==> src/rtl/im_bus_arbiter.sv <==
// Image-memory port arbiter: R0 fixed top priority, R1/R2 round-robin, burst lock, optional owner-change gap.
// Optional anti-starvation promotion is enabled by defining STARVE_GUARD_EN.
module im_bus_arbiter #(
    parameter int AW       = 20,
    parameter int DW       = 24,
    parameter int GAP_CYC  = 1,
    parameter int MAX_WAIT = 15
) (
    input  logic          clk,
    input  logic          reset,
    input  logic [2:0]    req,
    input  logic [2:0]    lock,
    input  logic [2:0]    wen_r,
    input  logic [AW-1:0] addr0,
    input  logic [AW-1:0] addr1,
    input  logic [AW-1:0] addr2,
    input  logic [DW-1:0] wdata0,
    input  logic [DW-1:0] wdata1,
    input  logic [DW-1:0] wdata2,
    output logic [2:0]    gnt,
    output logic [2:0]    rvalid,
    output logic [DW-1:0] rdata,
    output logic [AW-1:0] IM_A,
    output logic [DW-1:0] IM_D,
    output logic          IM_WEN,
    input  logic [DW-1:0] IM_Q
);

    typedef enum logic [1:0] {
        ST_IDLE = 2'd0,
        ST_OWN  = 2'd1,
        ST_GAP  = 2'd2
    } state_t;

    state_t     state_q, state_d;
    logic [2:0] gnt_q, gnt_d;
    logic [2:0] rvalid_q, rvalid_d;
    logic       rr_ptr_q, rr_ptr_d;   // 0: R1 preferred, 1: R2 preferred
    logic [2:0] starve_s;
    logic [2:0] win_s;
    logic [2:0] others_s;
    logic       own_req_s;
    logic       own_lock_s;
    logic       brk_s;

    function automatic logic [2:0] arb_pick(input logic [2:0] r, input logic ptr, input logic [2:0] st);
        logic [2:0] s;
        s = r & st;
        if (s[0])                 arb_pick = 3'b001;
        else if (s[1])            arb_pick = 3'b010;
        else if (s[2])            arb_pick = 3'b100;
        else if (r[0])            arb_pick = 3'b001;
        else if (r[1] && r[2])    arb_pick = ptr ? 3'b100 : 3'b010;
        else if (r[1])            arb_pick = 3'b010;
        else if (r[2])            arb_pick = 3'b100;
        else                      arb_pick = 3'b000;
    endfunction

`ifdef STARVE_GUARD_EN
    localparam logic [3:0] WAIT_LIM = 4'(MAX_WAIT);
    logic [2:0][3:0] wait_q, wait_d;

    // Per-requester wait counters: count while requesting without grant, saturate at the limit.
    always_comb begin
        wait_d   = wait_q;
        starve_s = 3'b000;
        for (int r = 0; r < 3; r++) begin
            if (req[r] && !gnt_q[r]) begin
                wait_d[r] = (wait_q[r] == WAIT_LIM) ? wait_q[r] : wait_q[r] + 4'd1;
            end else begin
                wait_d[r] = 4'd0;
            end
            starve_s[r] = req[r] && (wait_q[r] == WAIT_LIM);
        end
    end

    // Wait counter register.
    always_ff @(posedge clk or posedge reset) begin
        if (reset) begin
            wait_q <= '0;
        end else begin
            wait_q <= wait_d;
        end
    end
`else
    assign starve_s = 3'b000;
`endif

    assign others_s   = req & ~gnt_q;
    assign own_req_s  = |(req & gnt_q);
    assign own_lock_s = |(lock & gnt_q);
    assign brk_s      = |(starve_s & others_s);
    assign win_s      = arb_pick(req, rr_ptr_q, starve_s);

    // Next-state, next-grant and round-robin pointer.
    always_comb begin
        state_d  = state_q;
        gnt_d    = gnt_q;
        rr_ptr_d = rr_ptr_q;
        case (state_q)
            ST_IDLE, ST_GAP: begin
                if (win_s != 3'b000) begin
                    state_d = ST_OWN;
                    gnt_d   = win_s;
                end else begin
                    state_d = ST_IDLE;
                    gnt_d   = 3'b000;
                end
            end
            ST_OWN: begin
                if (own_req_s && !brk_s && (own_lock_s || (others_s == 3'b000))) begin
                    gnt_d = gnt_q;
                end else if (win_s == 3'b000) begin
                    state_d = ST_IDLE;
                    gnt_d   = 3'b000;
                end else if (win_s == gnt_q) begin
                    gnt_d = gnt_q;
                end else if (GAP_CYC != 0) begin
                    state_d = ST_GAP;
                    gnt_d   = 3'b000;
                end else begin
                    gnt_d = win_s;
                end
            end
            default: begin
                state_d = ST_IDLE;
                gnt_d   = 3'b000;
            end
        endcase
        // Pointer flips away from whichever of R1/R2 is granted.
        if (gnt_d[1]) begin
            rr_ptr_d = 1'b1;
        end else if (gnt_d[2]) begin
            rr_ptr_d = 1'b0;
        end else begin
            rr_ptr_d = rr_ptr_q;
        end
    end

    assign rvalid_d = gnt_q & wen_r;

    // Arbiter state, grant and read-valid registers.
    always_ff @(posedge clk or posedge reset) begin
        if (reset) begin
            state_q  <= ST_IDLE;
            gnt_q    <= 3'b000;
            rvalid_q <= 3'b000;
            rr_ptr_q <= 1'b0;
        end else begin
            state_q  <= state_d;
            gnt_q    <= gnt_d;
            rvalid_q <= rvalid_d;
            rr_ptr_q <= rr_ptr_d;
        end
    end

    // Memory port mux driven by the registered grant; idle drives no write.
    always_comb begin
        IM_A   = {AW{1'b0}};
        IM_D   = {DW{1'b0}};
        IM_WEN = 1'b1;
        case (gnt_q)
            3'b001: begin IM_A = addr0; IM_D = wdata0; IM_WEN = wen_r[0]; end
            3'b010: begin IM_A = addr1; IM_D = wdata1; IM_WEN = wen_r[1]; end
            3'b100: begin IM_A = addr2; IM_D = wdata2; IM_WEN = wen_r[2]; end
            default: begin IM_A = {AW{1'b0}}; IM_D = {DW{1'b0}}; IM_WEN = 1'b1; end
        endcase
    end

    assign gnt    = gnt_q;
    assign rvalid = rvalid_q;
    assign rdata  = IM_Q;

endmodule

==> config.mk <==
export PLATFORM = ihp-sg13g2
export DESIGN_NAME = im_bus_arbiter
export DESIGN_NICKNAME = d
export VERILOG_FILES = /design/src/rtl/im_bus_arbiter.sv
export SDC_FILE = /design/constraint.sdc
export NUM_CORES = 1
export LEC_CHECK = 0
export BUFFER_PORTS_ARGS = -buffer_cell sg13g2_buf_2
export CAP_MARGIN = 20
export CORE_ASPECT_RATIO = 0.6
export CORE_MARGIN = 20
export CORE_UTILIZATION = 37
export DETAILED_ROUTE_END_ITERATION = 16
export PLACE_DENSITY = 0.95
export SYNTH_ARGS = -nofsm -noshare
export SYNTH_HDL_FRONTEND = slang
export SYNTH_SLANG_ARGS = --single-unit
==> constraint.sdc <==
create_clock -name clk -period 2.55 [get_ports clk]
set_input_delay 0.1275 -clock clk [delete_from_list [all_inputs] [get_ports clk]]
set_output_delay 0.1275 -clock clk [all_outputs]
set_load 0.02 [all_outputs]
==> results.cfg, run 1 <==
[power_and_ir_drop]
vdd_drop_max_uv = 5360
p_per_area_nw_per_um2 = 316
total_power_uw = 1340
p_leak_uw = 0.177

[sta]
clock_skew_ps = 4.97
period_needed_ps = 1750
setup_tns_ps = 0
setup_viol = 0
maxSlewHeadroom = 0.903
fmax_mhz = 572
finalHoldViolCount = 0
finalCritPeriodShare = 0.685
drv_fanout = 0
rsz0062_at_grt = false
worst_pin_slew_ps = 244
slew_violations = 0

[place]
placed_area_um2 = 4210
io_buffer_count = 193
place.gp.congestion = 0.655
place_hpwl_um = 11600

[routing]
drtAntennaViolNets = 0
drtIter0Drc = 197
wl_metal3_um = 6170
vias = 2506
dr_wl_metal4_um = 521
routed_wl_um = 12900
firstDrtPassIters = 4
wirelength_metal2_um = 6210
wl_per_cell_um = 29.9
viasPerCell = 5.81
drc = 0

[worst_setup_path]
r2r_setup_slack_ps = 1360
cp_slowest_cell = nor2b_1
path_cells = nor2b_1, buf_1, buf_1, buf_1, a22oi_1, o21ai_1, buf_2
cp.arrival_ps = 1620
max_stage_delay_ps = 260
endpoint_kind = primary output
cp_max_fo = 8
critPathLaunchType = flip-flop
critPathMostFrequentCell = buf_1
cp.required_ps = 2420
crit_type = flip-flop to primary output

[global_routing]
grt_start_max_net_pins = 9
grt_overflow_total = 0
grt_pass1_vias = 2427
groute.usage.overall = 0.105
grt_first_pass_wirelength_um = 18400
antenna_found_initial = 0

[outcome]
status = completed

[final_layout]
nets = 599
fin_area_um2 = 4250
final_cell_mix = 193 x buf_2, 49 x o21ai_1, 48 x nand2_1
fin_util = 0.640
nFillCells = 381
area_growth_pct = 57.2
layout_commonest_cell = buf_2
drive_above_1_share = 0.459
antenna_cells = 0

[clock_network]
clk_pin_slew_worst_paths_ps = 40
cts-root-buf = buf_4
hold_buffers = 0
ctsResizeCount = 0
cts_max_path_buffers = 2
clock_sinks = 9
clock_latency_ps = 170
cts_tree = done
cts_made_buffers = 3
cts-htree-levels = 1
post_cts.repair.setup_buffers = 0

[synthesis]
postSynthCellCount = 251
syn_avg_cell_area_um2 = 10.8
synthFlopType = dfrbpq_1
ys_warn_count = 1
synth-seq-cells = 9
synth_cell_types = 25
seq_area_frac_synth = 0.163
synth_fp_nets = 418
syn-cell-area_um2 = 2710

[worst_hold_path]
hp-class = primary input to flip-flop

[flow_run]
drv_cap = 0

[floorplanning]
tap_cells = 0
ios = 242
dieArea_um2 = 16000
num_rows = 16
core_um2 = 6650
fp.dieW_um = 150
die_y_um = 106
start_util = 0.407
## cell usage after synthesis, types with 3 or more instances
cell	n	area share
buf_4	9	0.048
and2_1	8	0.027
buf_2	8	0.027
inv_1	4	0.0080
nand2_1	48	0.13
buf_8	3	0.026
dfrbpq_1	9	0.16
a21oi_1	4	0.013
nand3_1	5	0.017
nand2b_1	8	0.027
buf_1	28	0.075
a22oi_1	46	0.18
nor2b_1	5	0.017
o21ai_1	49	0.16
nor2_1	3	0.0080
## critical path, delay by kind of cell, from the launching register on
kind | cells | cell delay, ps
compound gates | 2 | 230
buf+inv | 4 | 720
flops | 1 | 240
simple gates | 1 | 260
## metrics by stage
stage,hold slack (ps),std cells,setup slack [ps]
after floorplan,219,251,1460
after global placement,255,427,1020
after detailed placement,255,427,986
after CTS,117,431,802
after global routing,114,431,627
final,117,431,803
## area by class of cell
| class | count | area, µm² | share of cell area |
|---|---|---|---|
| Multi-Input combinational cell | 190 | 1770 | 0.415 |
| Clock inverter | 1 | 5.44 | 0.00128 |
| Sequential cell | 9 | 441 | 0.104 |
| Timing Repair Buffer | 224 | 1980 | 0.464 |
| Inverter | 4 | 21.8 | 0.00512 |
| Clock buffer | 3 | 43.5 | 0.0102 |
## registers in the layout, indices dropped and copies added, names as in the netlist
name / cells
rr_ptr_q: 1
gnt: 3
state_q: 2
rvalid: 3
## routing by layer
metal | GRT usage | share of wire
Metal2 | 0.260 | 0.48
Metal3 | 0.170 | 0.48
Metal4 | 0.00237 | 0.040
Metal5 | 0 | 0
## kinds of logic after synthesis
| kind of cell | after synthesis | synth area share |
|---|---|---|
| simple gates | 88 | 0.274 |
| compound gates | 101 | 0.373 |
| flops | 9 | 0.163 |
| buf+inv | 52 | 0.184 |
| xor+xnor | 1 | 0.00537 |
## path summary, 6_finish.rpt
kind	start	to	depth (start not counted)
min	wen_r[0]	rvalid[0]	2
max in group asynchronous	reset	rvalid[1]	3
max reg2reg	gnt[0]	state_q[1]	5
max	gnt[1]	IM_D[10]	7
min in group asynchronous	reset	rvalid[0]	2
min reg2reg	gnt[2]	rvalid[2]	1
## where the power goes
group / internal, µW / total (µW) / switching [µW]
combinational: 383 / 990 / 608
sequential: 248 / 276 / 27.6
clock: 44.3 / 77.4 / 33.0
Note: power is estimated with default switching activity, not from simulation.
==> run 2, diff against run 1 <==
--- a/config.mk
+++ b/config.mk
@@ -9,9 +9,9 @@
 export CAP_MARGIN = 20
 export CORE_ASPECT_RATIO = 0.6
 export CORE_MARGIN = 20
-export CORE_UTILIZATION = 37
+export CORE_UTILIZATION = 34
 export DETAILED_ROUTE_END_ITERATION = 16
-export PLACE_DENSITY = 0.95
+export PLACE_DENSITY = 0.9
 export SYNTH_ARGS = -nofsm -noshare
 export SYNTH_HDL_FRONTEND = slang
 export SYNTH_SLANG_ARGS = --single-unit
==> constraint.sdc (replaced) <==
create_clock -name clk -period 1.8 [get_ports clk]
set_input_delay 0.09 -clock clk [delete_from_list [all_inputs] [get_ports clk]]
set_output_delay 0.09 -clock clk [all_outputs]
set_load 0.02 [all_outputs]
==> results.cfg, run 2 (synthesis results as in run 1) <==
[clock_network]
post_cts.repair.setup_buffers = 0
cts-htree-levels = 1
cts-root-buf = buf_4
clk_pin_slew_worst_paths_ps = 40
ctsResizeCount = 0
cts_tree = done
hold_buffers = 0
clock_sinks = 9
cts_made_buffers = 3
clock_latency_ps = 160
cts_max_path_buffers = 2

[worst_setup_path]
max_stage_delay_ps = 330
r2r_start = gnt[0]
cp_max_fo = 8
crit_family = buffers and inverters
r2r_cells = 6
critPathMostFrequentCell = buf_1
endpoint_kind = primary output
r2r_setup_slack_ps = 570
r2r_end = rr_ptr_q
critPathLaunchType = flip-flop
critPathBufInv = 3
endpoint = IM_A[12]
cp_slowest_cell = nor2b_1
cp.required_ps = 1710
cp.arrival_ps = 1450
critPathLaunch = gnt[2]
crit_type = flip-flop to primary output
path_cells = nor2b_1, buf_1, buf_1, a22oi_1, o21ai_1, buf_2
cp.depth = 6

[floorplanning]
die_y_um = 109
core_um2 = 7370
ios = 242
num_rows = 17
start_util = 0.367
fp.dieW_um = 155
tap_cells = 0
dieArea_um2 = 16900

[flow_run]
drv_cap = 0

[final_layout]
seq_area_um2 = 441
drive_above_1_share = 0.464
fin_util = 0.582
nFillCells = 454
multiInputGateArea_um2 = 1770
layout_commonest_cell = buf_2
final_cell_mix = 197 x buf_2, 49 x o21ai_1, 48 x nand2_1
area_growth_pct = 58.5
nets = 603
antenna_cells = 0

[worst_hold_path]
hp-class = primary input to flip-flop

[global_routing]
grt_overflow_total = 0
grt_pass1_vias = 2395
grt_first_pass_wirelength_um = 17800
groute.usage.overall = 0.0935
grt_start_max_net_pins = 9
antenna_found_initial = 0

[routing]
drtAntennaViolNets = 0
firstDrtPassIters = 4
routed_wl_um = 12600
drtIter0Drc = 71
vias = 2456
wl_per_cell_um = 28.9
drc = 0
viasPerCell = 5.65

[power_and_ir_drop]
p_per_area_nw_per_um2 = 444
p_seq_frac = 0.204
power_switching_uw = 934
power_frac_comb = 0.741
pwr-share-clk = 0.056
internal_power_uw = 972
sw_frac_of_total = 0.490
p_leak_uw = 0.219
vdd_drop_max_uv = 5680

[sta]
maxSlewHeadroom = 0.870
period_needed_ps = 1540
setup_tns_ps = 0
setup_viol = 0
clock_skew_ps = 1.01
worst_pin_slew_ps = 325
rsz0062_at_grt = false
finalCritPeriodShare = 0.855
finalHoldViolCount = 0
fmax_mhz = 650
drv_fanout = 0
slew_violations = 0

[place]
io_buffer_count = 193
place_hpwl_um = 11300
place.gp.congestion = 0.632

[outcome]
status = completed
-- run 2: changes by cell type in the layout (fill, tap and decap cells not counted) --
cell,delta
buf_2,+4
-- run 2: routing by layer --
layer,global-route usage,vias up,wire (µm)
Metal1,-,1253,-
Metal2,0.225,1115,6190
Metal3,0.156,85,6040
Metal4,0.000536,3,324
Metal5,0,-,9
-- run 2: how the worst min path moves through the flow --
stage / start / endpoint / slack (ps) / cells after the start
floorplan: wen_r[0] / rvalid[0] / 180 / 1
finish: wen_r[0] / rvalid[0] / 90 / 2
CTS: wen_r[0] / rvalid[0] / 80 / 2
detailed placement: IM_Q[18] / rdata[18] / 180 / 0
global route: wen_r[0] / rvalid[0] / 80 / 2
global placement: IM_Q[18] / rdata[18] / 180 / 0
-- run 2: stage by stage --
step / cell area, µm² / hold slack, ps / cells / total power, µW / setup slack (ps)
global placement: 4240 / 180 / 431 / 1760 / 542
floorplan: 2710 / 181 / 251 / 1300 / 743
CTS: 4290 / 82.5 / 435 / 1910 / 263
finish: 4290 / 86.5 / 435 / 1910 / 262
global route: 4290 / 77.6 / 435 / 2050 / 110
detailed placement: 4240 / 180 / 431 / 1800 / 457
-- run 2: layout make-up --
cell class              count  share of cell area
clock inverters             1             0.00127
repair buffers            228               0.469
clock buffers               3              0.0101
multi-input cells         190               0.412
flip-flops and latches      9               0.103
inverters                   4             0.00507
-- run 2: power groups by stage --
| stage | logic (µW) | registers [µW] | clock network, µW |
|---|---|---|---|
| 3_5_place_dp | 1410 | 391 | 0 |
| 6_report | 1410 | 389 | 106 |
| 3_3_place_gp | 1370 | 389 | 0 |
| 4_1_cts | 1410 | 389 | 109 |
| 2_1_floorplan | 904 | 392 | 0 |
| 5_1_grt | 1530 | 395 | 118 |
-- run 2: worst register-to-register path, stage by stage, from the launching register on --
cell and delay (ps):
dfrbpq_1 230, buf_1 180, nand2b_1 110, nand3_1 80, a22oi_1 190, a221oi_1 140, or4_1 190
==> run 3, diff against run 2 <==
--- a/config.mk
+++ b/config.mk
@@ -5,13 +5,15 @@
 export SDC_FILE = /design/constraint.sdc
 export NUM_CORES = 1
 export LEC_CHECK = 0
+export ABC_AREA = 1
 export BUFFER_PORTS_ARGS = -buffer_cell sg13g2_buf_2
 export CAP_MARGIN = 20
 export CORE_ASPECT_RATIO = 0.6
 export CORE_MARGIN = 20
-export CORE_UTILIZATION = 34
+export CORE_UTILIZATION = 35
 export DETAILED_ROUTE_END_ITERATION = 16
 export PLACE_DENSITY = 0.9
+export SLEW_MARGIN = 20
 export SYNTH_ARGS = -nofsm -noshare
 export SYNTH_HDL_FRONTEND = slang
 export SYNTH_SLANG_ARGS = --single-unit
==> results.cfg, run 3 <==
[outcome]
status = completed

[routing]
firstDrtPassIters = 4
routed_wl_um = 12000
drtAntennaViolNets = 0
wl_per_cell_um = 25.2
viasPerCell = 5.01
vias = 2375
drc = 0
drtIter0Drc = 108

[clock_network]
ctsResizeCount = 0
cts_max_path_buffers = 2
clock_sinks = 9
cts_tree = done
cts-root-buf = buf_4
post_cts.repair.setup_buffers = 0
hold_buffers = 0
cts-htree-levels = 1
cts_made_buffers = 3
clk_pin_slew_worst_paths_ps = 40
clock_latency_ps = 170

[sta]
finalCritPeriodShare = 0.829
period_needed_ps = 1490
drv_fanout = 0
setup_tns_ps = 0
rsz0062_at_grt = false
finalHoldViolCount = 0
worst_pin_slew_ps = 218
slew_violations = 0
maxSlewHeadroom = 0.913
fmax_mhz = 670
clock_skew_ps = 2.57
hold_slack_ps = 81.0
setup_viol = 0

[worst_setup_path]
r2r_end = gnt[0]
critPathLaunch = gnt[2]
cp_max_fo = 8
endpoint_kind = primary output
crit_type = flip-flop to primary output
cp.arrival_ps = 1400
cp.required_ps = 1710
r2r_setup_slack_ps = 730
critPathLaunchType = flip-flop
r2r_cells = 8
path_cells = inv_1, nor3_1, buf_2, buf_2, buf_1, nand2_1, nand3_1, buf_2
critPathMostFrequentCell = buf_2
r2r_start = gnt[1]
endpoint = IM_A[0]
cp_slowest_cell = dfrbpq_1
max_stage_delay_ps = 270

[synthesis]
synth_fp_nets = 459
synth_area_leaders = nand2_1 40%, nand3_1 16%, dfrbpq_1 15%
synth_top_cell_by_area = nand2_1
synth.most_common_cell = nand2_1
ys_warn_count = 1
seq_area_frac_synth = 0.154
synthFlopType = dfrbpq_1
postSynthCellCount = 292
yosysTopAreaCellShare = 0.396
syn_avg_cell_area_um2 = 9.79
synth-seq-cells = 9
synth_cell_types = 21
syn-cell-area_um2 = 2860
synth_commonest_cells = 156 x nand2_1, 50 x nand3_1, 24 x buf_1, 12 x buf_8, 10 x inv_1

[worst_hold_path]
hp-class = primary input to flip-flop
worstHoldStart = wen_r[2]

[final_layout]
fin_area_um2 = 4340
antenna_cells = 0
drive_above_1_share = 0.443
area_growth_pct = 51.7
final_cell_mix = 196 x buf_2, 156 x nand2_1, 50 x nand3_1
nets = 642
nFillCells = 449
layout_commonest_cell = buf_2

[power_and_ir_drop]
internal_power_uw = 885
p_leak_uw = 0.225
total_power_uw = 1690
power_switching_uw = 803
p_seq_frac = 0.230
pwr-share-clk = 0.063
p_per_area_nw_per_um2 = 389
vdd_drop_max_uv = 4670
power_frac_comb = 0.707
sw_frac_of_total = 0.476

[place]
place.gp.congestion = 0.624
place_hpwl_um = 10900
placed_area_um2 = 4290
io_buffer_count = 193

[floorplanning]
die_y_um = 110
dieArea_um2 = 17200
num_rows = 17
ios = 242
tap_cells = 0
core_um2 = 7460
start_util = 0.383
fp.dieW_um = 157

[global_routing]
antenna_found_initial = 0
groute.usage.overall = 0.0892
grt_start_max_net_pins = 9
grt_overflow_total = 0
grt_pass1_vias = 2458
grt_first_pass_wirelength_um = 17200

[flow_run]
drv_cap = 0
[run 3: cell type report]
type	instances	area [µm²]	area share
clock buffer	3	43.5	0.0100
inverter	12	72.6	0.0167
timing repair buffer	217	1930	0.445
sequential	9	441	0.102
multi-input combinational	232	1850	0.425
clock inverter	1	5.44	0.00125
[run 3: worst max-delay path, delay by kind of cell, from the launching register on]
kind          cells  cell delay, ps
simple gates      3             290
flops             1             270
buf+inv           5             690
[run 3: per-layer routing]
layer,wire (µm),part of all wire,global-route usage,vias up
Metal1,-,-,-,1267
Metal2,6010,0.50,0.206,1058
Metal4,242,0.020,0.00421,0
Metal5,0,0,0,-
Metal3,5710,0.48,0.153,50
[run 3: kinds of logic (layout without fill, tap and decap cells)]
kind of cell / Yosys count / count (layout) / share of synthesized area
DFF: 9 / 9 / 0.154
AOI/OAI and AO/OA: 5 / 5 / 0.0165
and+or+nand+nor: 227 / 227 / 0.629
buffers and inverters: 51 / 233 / 0.201
[run 3: worst min-delay path by stage]
stage | endpoint | slack, ps | cells past startpoint
global route | rvalid[2] | 80 | 3
floorplan | rvalid[0] | 170 | 2
global placement | rdata[14] | 180 | 0
finish | rvalid[2] | 80 | 3
detailed placement | rdata[14] | 180 | 0
CTS | rvalid[2] | 80 | 3
[run 3: power groups by stage]
stage          clock [µW]  sequential (µW)  combinational (µW)
6_report              107              389                1190
2_1_floorplan           0              394                 801
4_1_cts               107              388                1200
3_5_place_dp            0              392                1200
5_1_grt               115              395                1310
3_3_place_gp            0              388                1180
[run 3: through the flow]
step / setup slack (ps) / utilization / std cells
after CTS: 320 / 0.581 / 474
after global placement: 542 / 0.575 / 470
after global routing: 150 / 0.581 / 474
after floorplan: 793 / - / 292
final: 308 / 0.581 / 474
after detailed placement: 505 / 0.575 / 470
